`src/rtl/alu_issue.sv`:
```
// rtl/alu_issue.sv - RV32I ALU-class decode and single-entry issue register (optional FORWARD_EN operand forwarding)
module alu_issue (
  input  logic        clk,
  input  logic        rst,
  input  logic        in_valid,
  output logic        in_ready,
  input  logic [31:0] instr,
  input  logic [31:0] pc,
  input  logic [31:0] rs1_data,
  input  logic [31:0] rs2_data,
  input  logic        flush,
`ifdef FORWARD_EN
  input  logic        fwd_valid,
  input  logic [4:0]  fwd_rd,
  input  logic [31:0] fwd_data,
`endif
  output logic        out_valid,
  input  logic        out_ready,
  output logic [3:0]  alu_op,
  output logic [31:0] in1,
  output logic [31:0] in2,
  output logic [4:0]  rd,
  output logic        rd_we,
  output logic        illegal,
  output logic [31:0] issue_cnt
);

  localparam logic [6:0] OPC_OP    = 7'b0110011;
  localparam logic [6:0] OPC_OPIMM = 7'b0010011;
  localparam logic [6:0] OPC_LUI   = 7'b0110111;
  localparam logic [6:0] OPC_AUIPC = 7'b0010111;
  localparam logic [6:0] F7_ZERO   = 7'b0000000;
  localparam logic [6:0] F7_ALT    = 7'b0100000;

  logic [6:0]  opcode;
  logic [2:0]  funct3;
  logic [6:0]  funct7;
  logic [31:0] src1, src2;

  logic [3:0]  dec_op;
  logic [31:0] dec_in1, dec_in2;
  logic        dec_ill;

  logic        out_valid_q, out_valid_d;
  logic [3:0]  alu_op_q, alu_op_d;
  logic [31:0] in1_q, in1_d, in2_q, in2_d;
  logic [4:0]  rd_q, rd_d;
  logic        rd_we_q, rd_we_d;
  logic        illegal_q, illegal_d;
  logic [31:0] issue_cnt_q, issue_cnt_d;

  logic        capture, handoff;

  assign opcode = instr[6:0];
  assign funct3 = instr[14:12];
  assign funct7 = instr[31:25];

`ifdef FORWARD_EN
  // Bypass a pending writeback onto rs1/rs2; x0 is never forwarded.
  always_comb begin
    src1 = rs1_data;
    src2 = rs2_data;
    if (fwd_valid && (fwd_rd != 5'd0) && (fwd_rd == instr[19:15])) src1 = fwd_data;
    if (fwd_valid && (fwd_rd != 5'd0) && (fwd_rd == instr[24:20])) src2 = fwd_data;
  end
`else
  assign src1 = rs1_data;
  assign src2 = rs2_data;
`endif

  // Decode the incoming word into ALU opcode, operands and legality; illegal words yield zero operands.
  always_comb begin
    dec_op  = 4'b0000;
    dec_in1 = 32'd0;
    dec_in2 = 32'd0;
    dec_ill = 1'b0;
    case (opcode)
      OPC_OP: begin
        dec_op  = {instr[30], funct3};
        dec_in1 = src1;
        dec_in2 = src2;
        if (!((funct7 == F7_ZERO) ||
              ((funct7 == F7_ALT) && ((funct3 == 3'b000) || (funct3 == 3'b101)))))
          dec_ill = 1'b1;
      end
      OPC_OPIMM: begin
        dec_op  = {(funct3 == 3'b101) ? instr[30] : 1'b0, funct3};
        dec_in1 = src1;
        dec_in2 = {{20{instr[31]}}, instr[31:20]};
        if ((funct3 == 3'b001) || (funct3 == 3'b101))
          dec_in2 = {27'd0, instr[24:20]};
        if ((funct3 == 3'b001) && (funct7 != F7_ZERO))
          dec_ill = 1'b1;
        if ((funct3 == 3'b101) && (funct7 != F7_ZERO) && (funct7 != F7_ALT))
          dec_ill = 1'b1;
      end
      OPC_LUI: begin
        dec_in2 = {instr[31:12], 12'd0};
      end
      OPC_AUIPC: begin
        dec_in1 = pc;
        dec_in2 = {instr[31:12], 12'd0};
      end
      default: dec_ill = 1'b1;
    endcase
    if (dec_ill) begin
      dec_op  = 4'b0000;
      dec_in1 = 32'd0;
      dec_in2 = 32'd0;
    end
  end

  assign in_ready = !flush && (!out_valid_q || out_ready);
  assign capture  = in_valid && in_ready;
  assign handoff  = out_valid_q && out_ready;

  // Next-state of the output entry and the legal-handoff counter; flush drops the entry and freezes the count.
  always_comb begin
    out_valid_d = out_valid_q;
    alu_op_d    = alu_op_q;
    in1_d       = in1_q;
    in2_d       = in2_q;
    rd_d        = rd_q;
    rd_we_d     = rd_we_q;
    illegal_d   = illegal_q;
    issue_cnt_d = issue_cnt_q;
    if (flush) begin
      out_valid_d = 1'b0;
    end else begin
      if (handoff && !illegal_q) issue_cnt_d = issue_cnt_q + 32'd1;
      if (capture) begin
        out_valid_d = 1'b1;
        alu_op_d    = dec_op;
        in1_d       = dec_in1;
        in2_d       = dec_in2;
        rd_d        = instr[11:7];
        rd_we_d     = !dec_ill;
        illegal_d   = dec_ill;
      end else if (handoff) begin
        out_valid_d = 1'b0;
      end
    end
  end

  // Output entry register and issue counter.
  always_ff @(posedge clk or posedge rst) begin
    if (rst) begin
      out_valid_q <= 1'b0;
      alu_op_q    <= 4'b0000;
      in1_q       <= 32'd0;
      in2_q       <= 32'd0;
      rd_q        <= 5'd0;
      rd_we_q     <= 1'b0;
      illegal_q   <= 1'b0;
      issue_cnt_q <= 32'd0;
    end else begin
      out_valid_q <= out_valid_d;
      alu_op_q    <= alu_op_d;
      in1_q       <= in1_d;
      in2_q       <= in2_d;
      rd_q        <= rd_d;
      rd_we_q     <= rd_we_d;
      illegal_q   <= illegal_d;
      issue_cnt_q <= issue_cnt_d;
    end
  end

  assign out_valid = out_valid_q;
  assign alu_op    = alu_op_q;
  assign in1       = in1_q;
  assign in2       = in2_q;
  assign rd        = rd_q;
  assign rd_we     = rd_we_q;
  assign illegal   = illegal_q;
  assign issue_cnt = issue_cnt_q;

endmodule

```
`config.mk`:
```
export PLATFORM = asap7
export DESIGN_NAME = alu_issue
export DESIGN_NICKNAME = d
export VERILOG_FILES = /design/src/rtl/alu_issue.sv
export SDC_FILE = /design/constraint.sdc
export NUM_CORES = 1
export LEC_CHECK = 0
export ABC_AREA = 1
export BUFFER_PORTS_ARGS = -buffer_cell BUFx2_ASAP7_75t_R
export CAP_MARGIN = 20
export CORE_MARGIN = 0.5
export CORE_UTILIZATION = 47
export CORNER = WC
export DETAILED_ROUTE_END_ITERATION = 8
export PLACE_DENSITY_LB_ADDON = 0.08
export SLEW_MARGIN = 40
export SYNTH_ARGS = -nofsm -noshare
export SYNTH_HDL_FRONTEND = slang
export SYNTH_SLANG_ARGS = --single-unit
export TNS_END_PERCENT = 100
```
`constraint.sdc`:
```
# times in ps, capacitances in fF
create_clock -name clk -period 550 [get_ports clk]
set_clock_uncertainty 20 [all_clocks]
set_input_delay 27.5 -clock clk [delete_from_list [all_inputs] [get_ports clk]]
set_output_delay 27.5 -clock clk [all_outputs]
set_load 2 [all_outputs]
```
==> impl_metrics.yaml, run 1 <==
drt:
  avgViaCountPerCell: 6.24
  vias: 8967
  drc_errors: 0
  first_iter_violations: 169
  first_pass_iters: 4
  wl_per_cell_um: 1.75
  wirelength_um: 2520
  ant_nets: 0
hold_path:
  hold_class: "in2reg"
timing:
  slew_headroom: 0.463
  max_freq_ghz: 1.94
  tightest_slew_ps: 172
  finalWorstSetupSlack_ps: 34.1
  finalSetupViolations: 0
  min_period_over_period: 0.938
  final_hold_viol_count: 0
  setup_tns_ps: 0
  rsz0062_at_grt: "false"
  period_minus_slack_ps: 516
  report.final.slew_viol_count: 0
grt:
  grt_start_max_net_pins: 75
  gr-total-overflow: 0
  grt_usage: 0.126
  grt_pass1_wl_um: 3730
  grt_pass1_vias: 8073
clocking:
  cts_tree: "done"
  clkTransAtPathRegs_ps: 43
  postCtsResizedCells: 0
  post-cts-setup-buffers: 0
  cts_buffer_depth: 2
  root_buffer: "BUFx4"
  htree_num_levels: 3
  clock_sinks: 108
  clkLatencyLatePin_ps: 99
  cts_buffers: 9
synth:
  ys_types: 26
  postSynthCellCount: 668
  synth-seq-cells: 108
  netlist_area_sq_um: 93.4
  synth_area_per_cell_sq_um: 0.140
  async_flop_share: 1.00
  ys.flop_type: "DFFASRHQNx1"
  ys_seq_area_frac: 0.438
  yosys_warnings: 1
final_layout:
  instances_no_fill: 1436
  diodes: 0
  fin_nets: 1461
  drive_gt1_frac: 0.491
  layout_common_cells: "BUFx2, INVx1, DFFASRHQNx1, TIEHIx1, AO21x1"
  area_growth_pct: 54.2
  multiInputGateArea_sq_um: 43.5
  layout_commonest_cell: "BUFx2"
  fillers: 1044
  seq_area_sq_um: 40.9
power_and_ir_drop:
  power_density_nw_per_um2: 1920
  peakVddDrop_v: 0.000941
  power_uw: 277
  leakagePower_uw: 1.83
run_status:
  status: "finished clean"
floorplanning:
  die_w_um: 15.1
  core-area_sq_um: 197
  initial_core_util: 0.474
  io_pins: 242
  die_h_um: 15.1
  fp-row-count: 52
  die_area_sq_um: 228
critical_path:
  path_max_fanout: 20
  cp-end-kind: "flop"
  arrival_ps: 593
  startpoint_type: "flop"
  cp.required_ps: 627
  critical_path_class: "reg2reg"
job:
  drv_cap: 0
place:
  dp_slack_ps: 68.1
  placedCellCount: 1093
  gp_congestion: 0.566
  port_buffers: 241
  dp_hpwl_um: 1580
[flip-flops by register name, indices dropped and copies added (netlist names)]
| register | flops |
|---|---|
| in2 | 32 |
| illegal | 1 |
| alu_op | 4 |
| rd | 5 |
| rd_we | 1 |
| in1 | 32 |
| out_valid | 1 |
| issue_cnt | 32 |
[through the flow]
step,area [sq um],hold WS (ps),util
final,144,5.65,0.731
after global routing,144,-0.112,0.731
after CTS,135,-54.7,0.685
after detailed placement,117,37.3,0.595
after global placement,117,42.6,0.592
after floorplan,98.1,14.3,-
[where the power goes]
part / total [uW] / internal, uW / switching [uW] / leakage (uW)
sequential: 109 / 107 / 1.09 / 0.209
clock: 97.7 / 37.6 / 60.2 / 0.0272
combinational: 70.2 / 34.7 / 33.9 / 1.59
total: 277 / 180 / 95.1 / 1.83
[cell type report]
class                           instances  area share
Timing Repair Buffer                  583       0.309
Clock buffer                           12     0.00951
Multi-Input combinational cell        391       0.302
Sequential cell                       108       0.284
Tap cell                              104      0.0210
Inverter                              127      0.0394
Clock inverter                          3     0.00172
Tie cell                              108      0.0328
[cell usage after synthesis (4+ instances only)]
cell type / instances / area share
NAND2x1: 24 / 0.022
NOR2x1: 39 / 0.037
AND3x1: 42 / 0.039
AOI21x1: 8 / 0.010
INVx1: 124 / 0.058
OR3x1: 4 / 0.0037
AO21x1: 74 / 0.069
OAI21x1: 71 / 0.089
AOI22x1: 44 / 0.069
BUFx3: 5 / 0.0047
AOI211x1: 20 / 0.037
NAND3x1: 4 / 0.0069
DFFASRHQNx1: 108 / 0.44
BUFx2: 34 / 0.027
AND2x2: 20 / 0.019
XOR2x2: 26 / 0.045
AND4x1: 4 / 0.0044
[metal layers]
metal	GRT usage	wire length (um)	vias to the layer above
M7	0	0	-
M6	0	0	0
M5	0.0409	118	0
M4	0.0285	239	187
M3	0.267	1330	642
M2	0.278	828	4740
M1	-	-	3398
[what timing repair did]
action / in CTS / in global routing
setup endpoints to repair: 0 / 0
hold endpoints to repair: 136 / 57
hold buffers: 222 / 100
[final timing paths]
path	cells past startpoint	end	start	slack, ps
setup / recovery	9	in2[7]	out_valid	34
hold / removal	5	in2[13]	in_valid	6
setup reg to reg	9	in2[7]	out_valid	34
hold reg to reg	1	rd_we	rd_we	66
max in group asynchronous	7	alu_op[2]	rst	387
min in group asynchronous	6	issue_cnt[20]	rst	26
[cell families after synthesis]
family	share of synthesized area
compound gates	0.277
xor+xnor	0.0446
buf+inv	0.0955
flops	0.438
other cells	0.000468
simple gates	0.144
[worst max-delay path, cell delays in order (launching register included)]
cell,delay (ps)
DFFASRHQNx1,116
NOR2x1,32
NOR2x1,23
AND2x2,36
INVx2,32
NOR2x2,33
NAND2x2,61
BUFx3,90
OAI21x1,29
BUFx2,35
Power figures use the tool's default switching activity.
==> inputs of run 2 (changes only) <==
--- a/config.mk
+++ b/config.mk
@@ -7,9 +7,10 @@
 export LEC_CHECK = 0
 export ABC_AREA = 1
 export BUFFER_PORTS_ARGS = -buffer_cell BUFx2_ASAP7_75t_R
-export CAP_MARGIN = 20
+export CELL_PAD_IN_SITES_DETAIL_PLACEMENT = 1
+export CELL_PAD_IN_SITES_GLOBAL_PLACEMENT = 1
 export CORE_MARGIN = 0.5
-export CORE_UTILIZATION = 47
+export CORE_UTILIZATION = 37
 export CORNER = WC
 export DETAILED_ROUTE_END_ITERATION = 8
 export PLACE_DENSITY_LB_ADDON = 0.08
==> run 2 against run 1 <==
Net effect:
- wire length grew 18%
- global-route usage shrank 1.0 points
- utilization shrank 15 points
- critical endpoint is now in2[25]
==> impl_metrics.yaml, run 2 (synthesis results as in run 1) <==
floorplanning:
  core-area_sq_um: 248
  initial_core_util: 0.377
  fp-row-count: 58
  die_area_sq_um: 285
  die_w_um: 16.9
  io_pins: 242
  die_h_um: 16.9
grt:
  grt_start_max_net_pins: 75
  grt_usage: 0.116
  grt_pass1_vias: 8528
  gr-total-overflow: 0
  grt_pass1_wl_um: 4210
clocking:
  root_buffer: "BUFx4"
  htree_num_levels: 3
  cts_buffer_depth: 2
  cts-hold-fix-buffers: 228
  clock_sinks: 108
  clkTransAtPathRegs_ps: 51
  clkLatencyLatePin_ps: 100
  cts_buffers: 9
  post-cts-setup-buffers: 0
  cts_tree: "done"
drt:
  wl_per_cell_um: 2.04
  drc_errors: 0
  first_iter_violations: 71
  vias: 9082
  ant_nets: 0
  avgViaCountPerCell: 6.22
  first_pass_iters: 3
  wirelength_um: 2980
final_layout:
  fin_nets: 1473
  layout_common_cells: "BUFx2, INVx1, DFFASRHQNx1, TIEHIx1, AO21x1"
  layout_commonest_cell: "BUFx2"
  fillers: 2014
  fin_util: 0.585
  drive_gt1_frac: 0.496
  diodes: 0
  area_growth_pct: 55.1
critical_path:
  cp-end-kind: "flop"
  path_common_cell: "NOR2x1"
  critical_path_class: "reg2reg"
  critPathBufInv: 3
  startpoint_type: "flop"
  cp.required_ps: 629
  max_stage_delay_ps: 116
  slowest_stage: "DFFASRHQNx1"
  timing.critical_path.cells: "NOR2x1, NOR2x1, AND2x2, INVx2, NOR2x2, NAND2x2, BUFx5, OAI21x1, BUFx2"
  path_max_fanout: 20
  cp_top_family: "simple AND/OR/NAND/NOR gates"
  arrival_ps: 583
timing:
  finalSetupViolations: 0
  max_freq_ghz: 1.99
  period_minus_slack_ps: 504
  final_hold_viol_count: 0
  rsz0062_at_grt: "false"
  setup_tns_ps: 0
  min_period_over_period: 0.916
  tightest_slew_ps: 184
  report.final.slew_viol_count: 0
  slew_headroom: 0.425
run_status:
  status: "finished clean"
place:
  dp_hpwl_um: 1800
  gp_congestion: 0.539
  port_buffers: 241
power_and_ir_drop:
  power_density_nw_per_um2: 1930
  leakagePower_uw: 1.82
  peakVddDrop_v: 0.000836
hold_path:
  hold_class: "in2reg"
job:
  drv_cap: 0
==> run 2: layer usage <==
layer,vias to the layer above,global-route usage,routed length [um]
M1,3423,-,-
M2,4900,0.243,974
M3,586,0.253,1620
M4,173,0.0333,255
M5,0,0.0344,134
M6,0,0,0
M7,-,0,0
==> run 2: area by class of cell <==
class / instances / area [sq um] / area share
repair buffers: 595 / 44.8 / 0.309
multi-input cells: 391 / 43.5 / 0.300
flip-flops and latches: 108 / 40.9 / 0.282
inverters: 127 / 5.64 / 0.0389
tie cells: 108 / 4.72 / 0.0326
well taps: 116 / 3.38 / 0.0233
clock buffers: 11 / 1.17 / 0.00805
clock inverters: 5 / 0.758 / 0.00523
==> run 2: worst paths after layout <==
check	from	endpoint	slack (ps)	depth (start not counted)
setup reg to reg	out_valid	in2[25]	46	9
max in group asynchronous	rst	alu_op[2]	376	7
hold reg to reg	rd_we	rd_we	65	1
min in group asynchronous	rst	in1[30]	13	6
setup / recovery	out_valid	in2[25]	46	9
hold / removal	rs2_data[18]	in2[18]	3	6
==> run 2: per-stage QoR <==
stage	hold slack (ps)	instances	total power, uW	worst slack (ps)	cell area [sq um]
finish	2.76	1461	280	46.2	145
global route	-1.19	1461	290	24.1	145
CTS	-55.7	1349	269	43.6	136
detailed placement	44.1	1105	158	78.2	117
global placement	42.5	1105	158	84.6	117
floorplan	14.3	775	137	139	98.1
==> run 2: where the power goes <==
part,switching [uW],internal [uW]
logic,35.0,34.5
clock network,65.5,34.8
registers,0.986,107
total,101,177
==> run 2: worst register-to-register path: stages, from the launching register on <==
cell	delay (ps)
DFFASRHQNx1	116
NOR2x1	32
NOR2x1	24
AND2x2	37
INVx2	29
NOR2x2	31
NAND2x2	64
BUFx5	89
OAI21x1	30
BUFx2	33
==> inputs of run 3 (changes only) <==
--- a/config.mk
+++ b/config.mk
@@ -6,14 +6,14 @@
 export NUM_CORES = 1
 export LEC_CHECK = 0
 export ABC_AREA = 1
-export BUFFER_PORTS_ARGS = -buffer_cell BUFx2_ASAP7_75t_R
+export BUFFER_PORTS_ARGS = -buffer_cell BUFx3_ASAP7_75t_R
 export CELL_PAD_IN_SITES_DETAIL_PLACEMENT = 1
 export CELL_PAD_IN_SITES_GLOBAL_PLACEMENT = 1
 export CORE_MARGIN = 0.5
 export CORE_UTILIZATION = 37
 export CORNER = WC
 export DETAILED_ROUTE_END_ITERATION = 8
-export PLACE_DENSITY_LB_ADDON = 0.08
+export PLACE_DENSITY_LB_ADDON = 0.1
 export SLEW_MARGIN = 40
 export SYNTH_ARGS = -nofsm -noshare
 export SYNTH_HDL_FRONTEND = slang
==> run 3 against run 2 <==
Net effect:
- design area rose by 3.7%
- sequential power about the same
- maximum frequency grew 0.58%
- first-iteration DRC count up 100%
- clock power is essentially flat
- combinational power rose by 11%
- global-route usage up 0.093 points
- critical path type unchanged
- largest power group unchanged
==> impl_metrics.yaml, run 3 (synthesis results as in run 1) <==
run_status:
  status: "finished clean"
final_layout:
  fin_nets: 1495
  layout_commonest_cell: "BUFx2"
  layout_common_cells: "BUFx2, BUFx3, INVx1, DFFASRHQNx1, TIEHIx1"
  drive_gt1_frac: 0.504
  diodes: 0
  fillers: 2008
  area_growth_pct: 60.9
floorplanning:
  initial_core_util: 0.377
  die_w_um: 16.9
  die_h_um: 16.9
  core-area_sq_um: 248
  fp-row-count: 58
  die_area_sq_um: 285
  io_pins: 242
power_and_ir_drop:
  peakVddDrop_v: 0.000917
  intPower_uw: 183
  power_frac_clock: 0.347
  share_comb_of_total_power: 0.275
  power_uw: 288
  power_density_nw_per_um2: 1910
  seqPwrFrac: 0.377
  leakagePower_uw: 2.03
  switching_share: 0.356
  switchingPower_uw: 102
clocking:
  clkLatencyLatePin_ps: 103
  cts_buffer_depth: 2
  root_buffer: "BUFx4"
  post-cts-setup-buffers: 0
  clock_sinks: 108
  htree_num_levels: 3
  postCtsResizedCells: 0
  cts_tree: "done"
  cts_buffers: 9
  clkTransAtPathRegs_ps: 54
  cts-hold-fix-buffers: 226
timing:
  report.final.slew_viol_count: 0
  min_period_over_period: 0.911
  final_hold_viol_count: 0
  rsz0062_at_grt: "false"
  setup_tns_ps: 0
  period_minus_slack_ps: 501
  slew_headroom: 0.424
  finalSetupViolations: 0
  tightest_slew_ps: 184
  max_freq_ghz: 2.00
grt:
  gr-total-overflow: 0
  grt_usage: 0.117
  grt_start_max_net_pins: 75
  grt_pass1_vias: 8425
  grt_pass1_wl_um: 4210
place:
  port_buffers: 241
  dp_hpwl_um: 1810
  gp_congestion: 0.557
drt:
  m4WireLength_um: 240
  avgViaCountPerCell: 6.16
  wl_per_cell_um: 2.07
  wirelength_um: 3070
  wl_m3_um: 1700
  first_pass_iters: 4
  drc_errors: 0
  first_iter_violations: 143
  vias: 9139
  wl_m2_um: 968
  ant_nets: 0
critical_path:
  arrival_ps: 576
  critical_path_class: "reg2reg"
  reg2reg_depth: 9
  path_max_fanout: 19
  r2r_setup_slack_ps: 49
  cp-end-kind: "flop"
  startpoint: "out_valid"
  startpoint_type: "flop"
  cp.required_ps: 625
  r2r-start: "out_valid"
hold_path:
  hold_start: "rs2_data[15]"
  whs_path_depth: 6
  hold_class: "in2reg"
job:
  drv_cap: 0
==> run 3: area by class of cell <==
cell class / count / area (sq um) / share of cell area
Sequential cell: 108 / 40.9 / 0.272
Clock inverter: 5 / 0.539 / 0.00359
Multi-Input combinational cell: 391 / 43.5 / 0.290
Timing Repair Buffer: 617 / 50.4 / 0.335
Clock buffer: 11 / 1.17 / 0.00776
Inverter: 127 / 5.67 / 0.0377
Tap cell: 116 / 3.38 / 0.0225
Tie cell: 108 / 4.72 / 0.0314
==> run 3: per-stage QoR <==
| step | area (sq um) | std cells | setup WS, ps | hold slack (ps) | utilization |
|---|---|---|---|---|---|
| floorplan | 98.1 | 775 | 139 | 14.3 | - |
| global placement | 121 | 1105 | 97.5 | 40.9 | 0.487 |
| detailed placement | 121 | 1107 | 90.4 | 28.5 | 0.489 |
| CTS | 139 | 1349 | 52.8 | -62.1 | 0.563 |
| global route | 150 | 1483 | 28.5 | -1.51 | 0.607 |
| finish | 150 | 1483 | 49.1 | 2.99 | 0.607 |
==> run 3: metal layers <==
layer  track usage  vias to the layer above  share of wire
M7               0                        -              0
M6               0                        0              0
M5          0.0388                        0          0.052
M4          0.0341                      192          0.078
M3           0.259                      574           0.55
M2           0.236                     4906           0.32
M1               -                     3467              -
==> run 3: worst max-delay path: stages, from the launching register on <==
cell,delay [ps]
DFFASRHQNx1,118
NOR2x1,33
NOR2x1,25
AND2x2,36
INVx2,29
NOR2x2,31
NAND2x2,26
BUFx2,93
OAI21x1,34
BUFx2,37
==> run 3: worst paths after layout <==
kind                       endpoint
max                         in2[24]
min                         in2[15]
max reg2reg                 in2[24]
min reg2reg                   rd_we
max in group asynchronous   illegal
min in group asynchronous   in1[21]
==> run 3: power by group through the flow <==
stage | logic (uW) | clock network [uW] | registers (uW)
floorplan | 24.2 | 0 | 112
global placement | 50.9 | 0 | 112
detailed placement | 52.1 | 0 | 112
CTS | 64.4 | 102 | 109
global route | 82.5 | 107 | 109
finish | 79.2 | 100 | 109
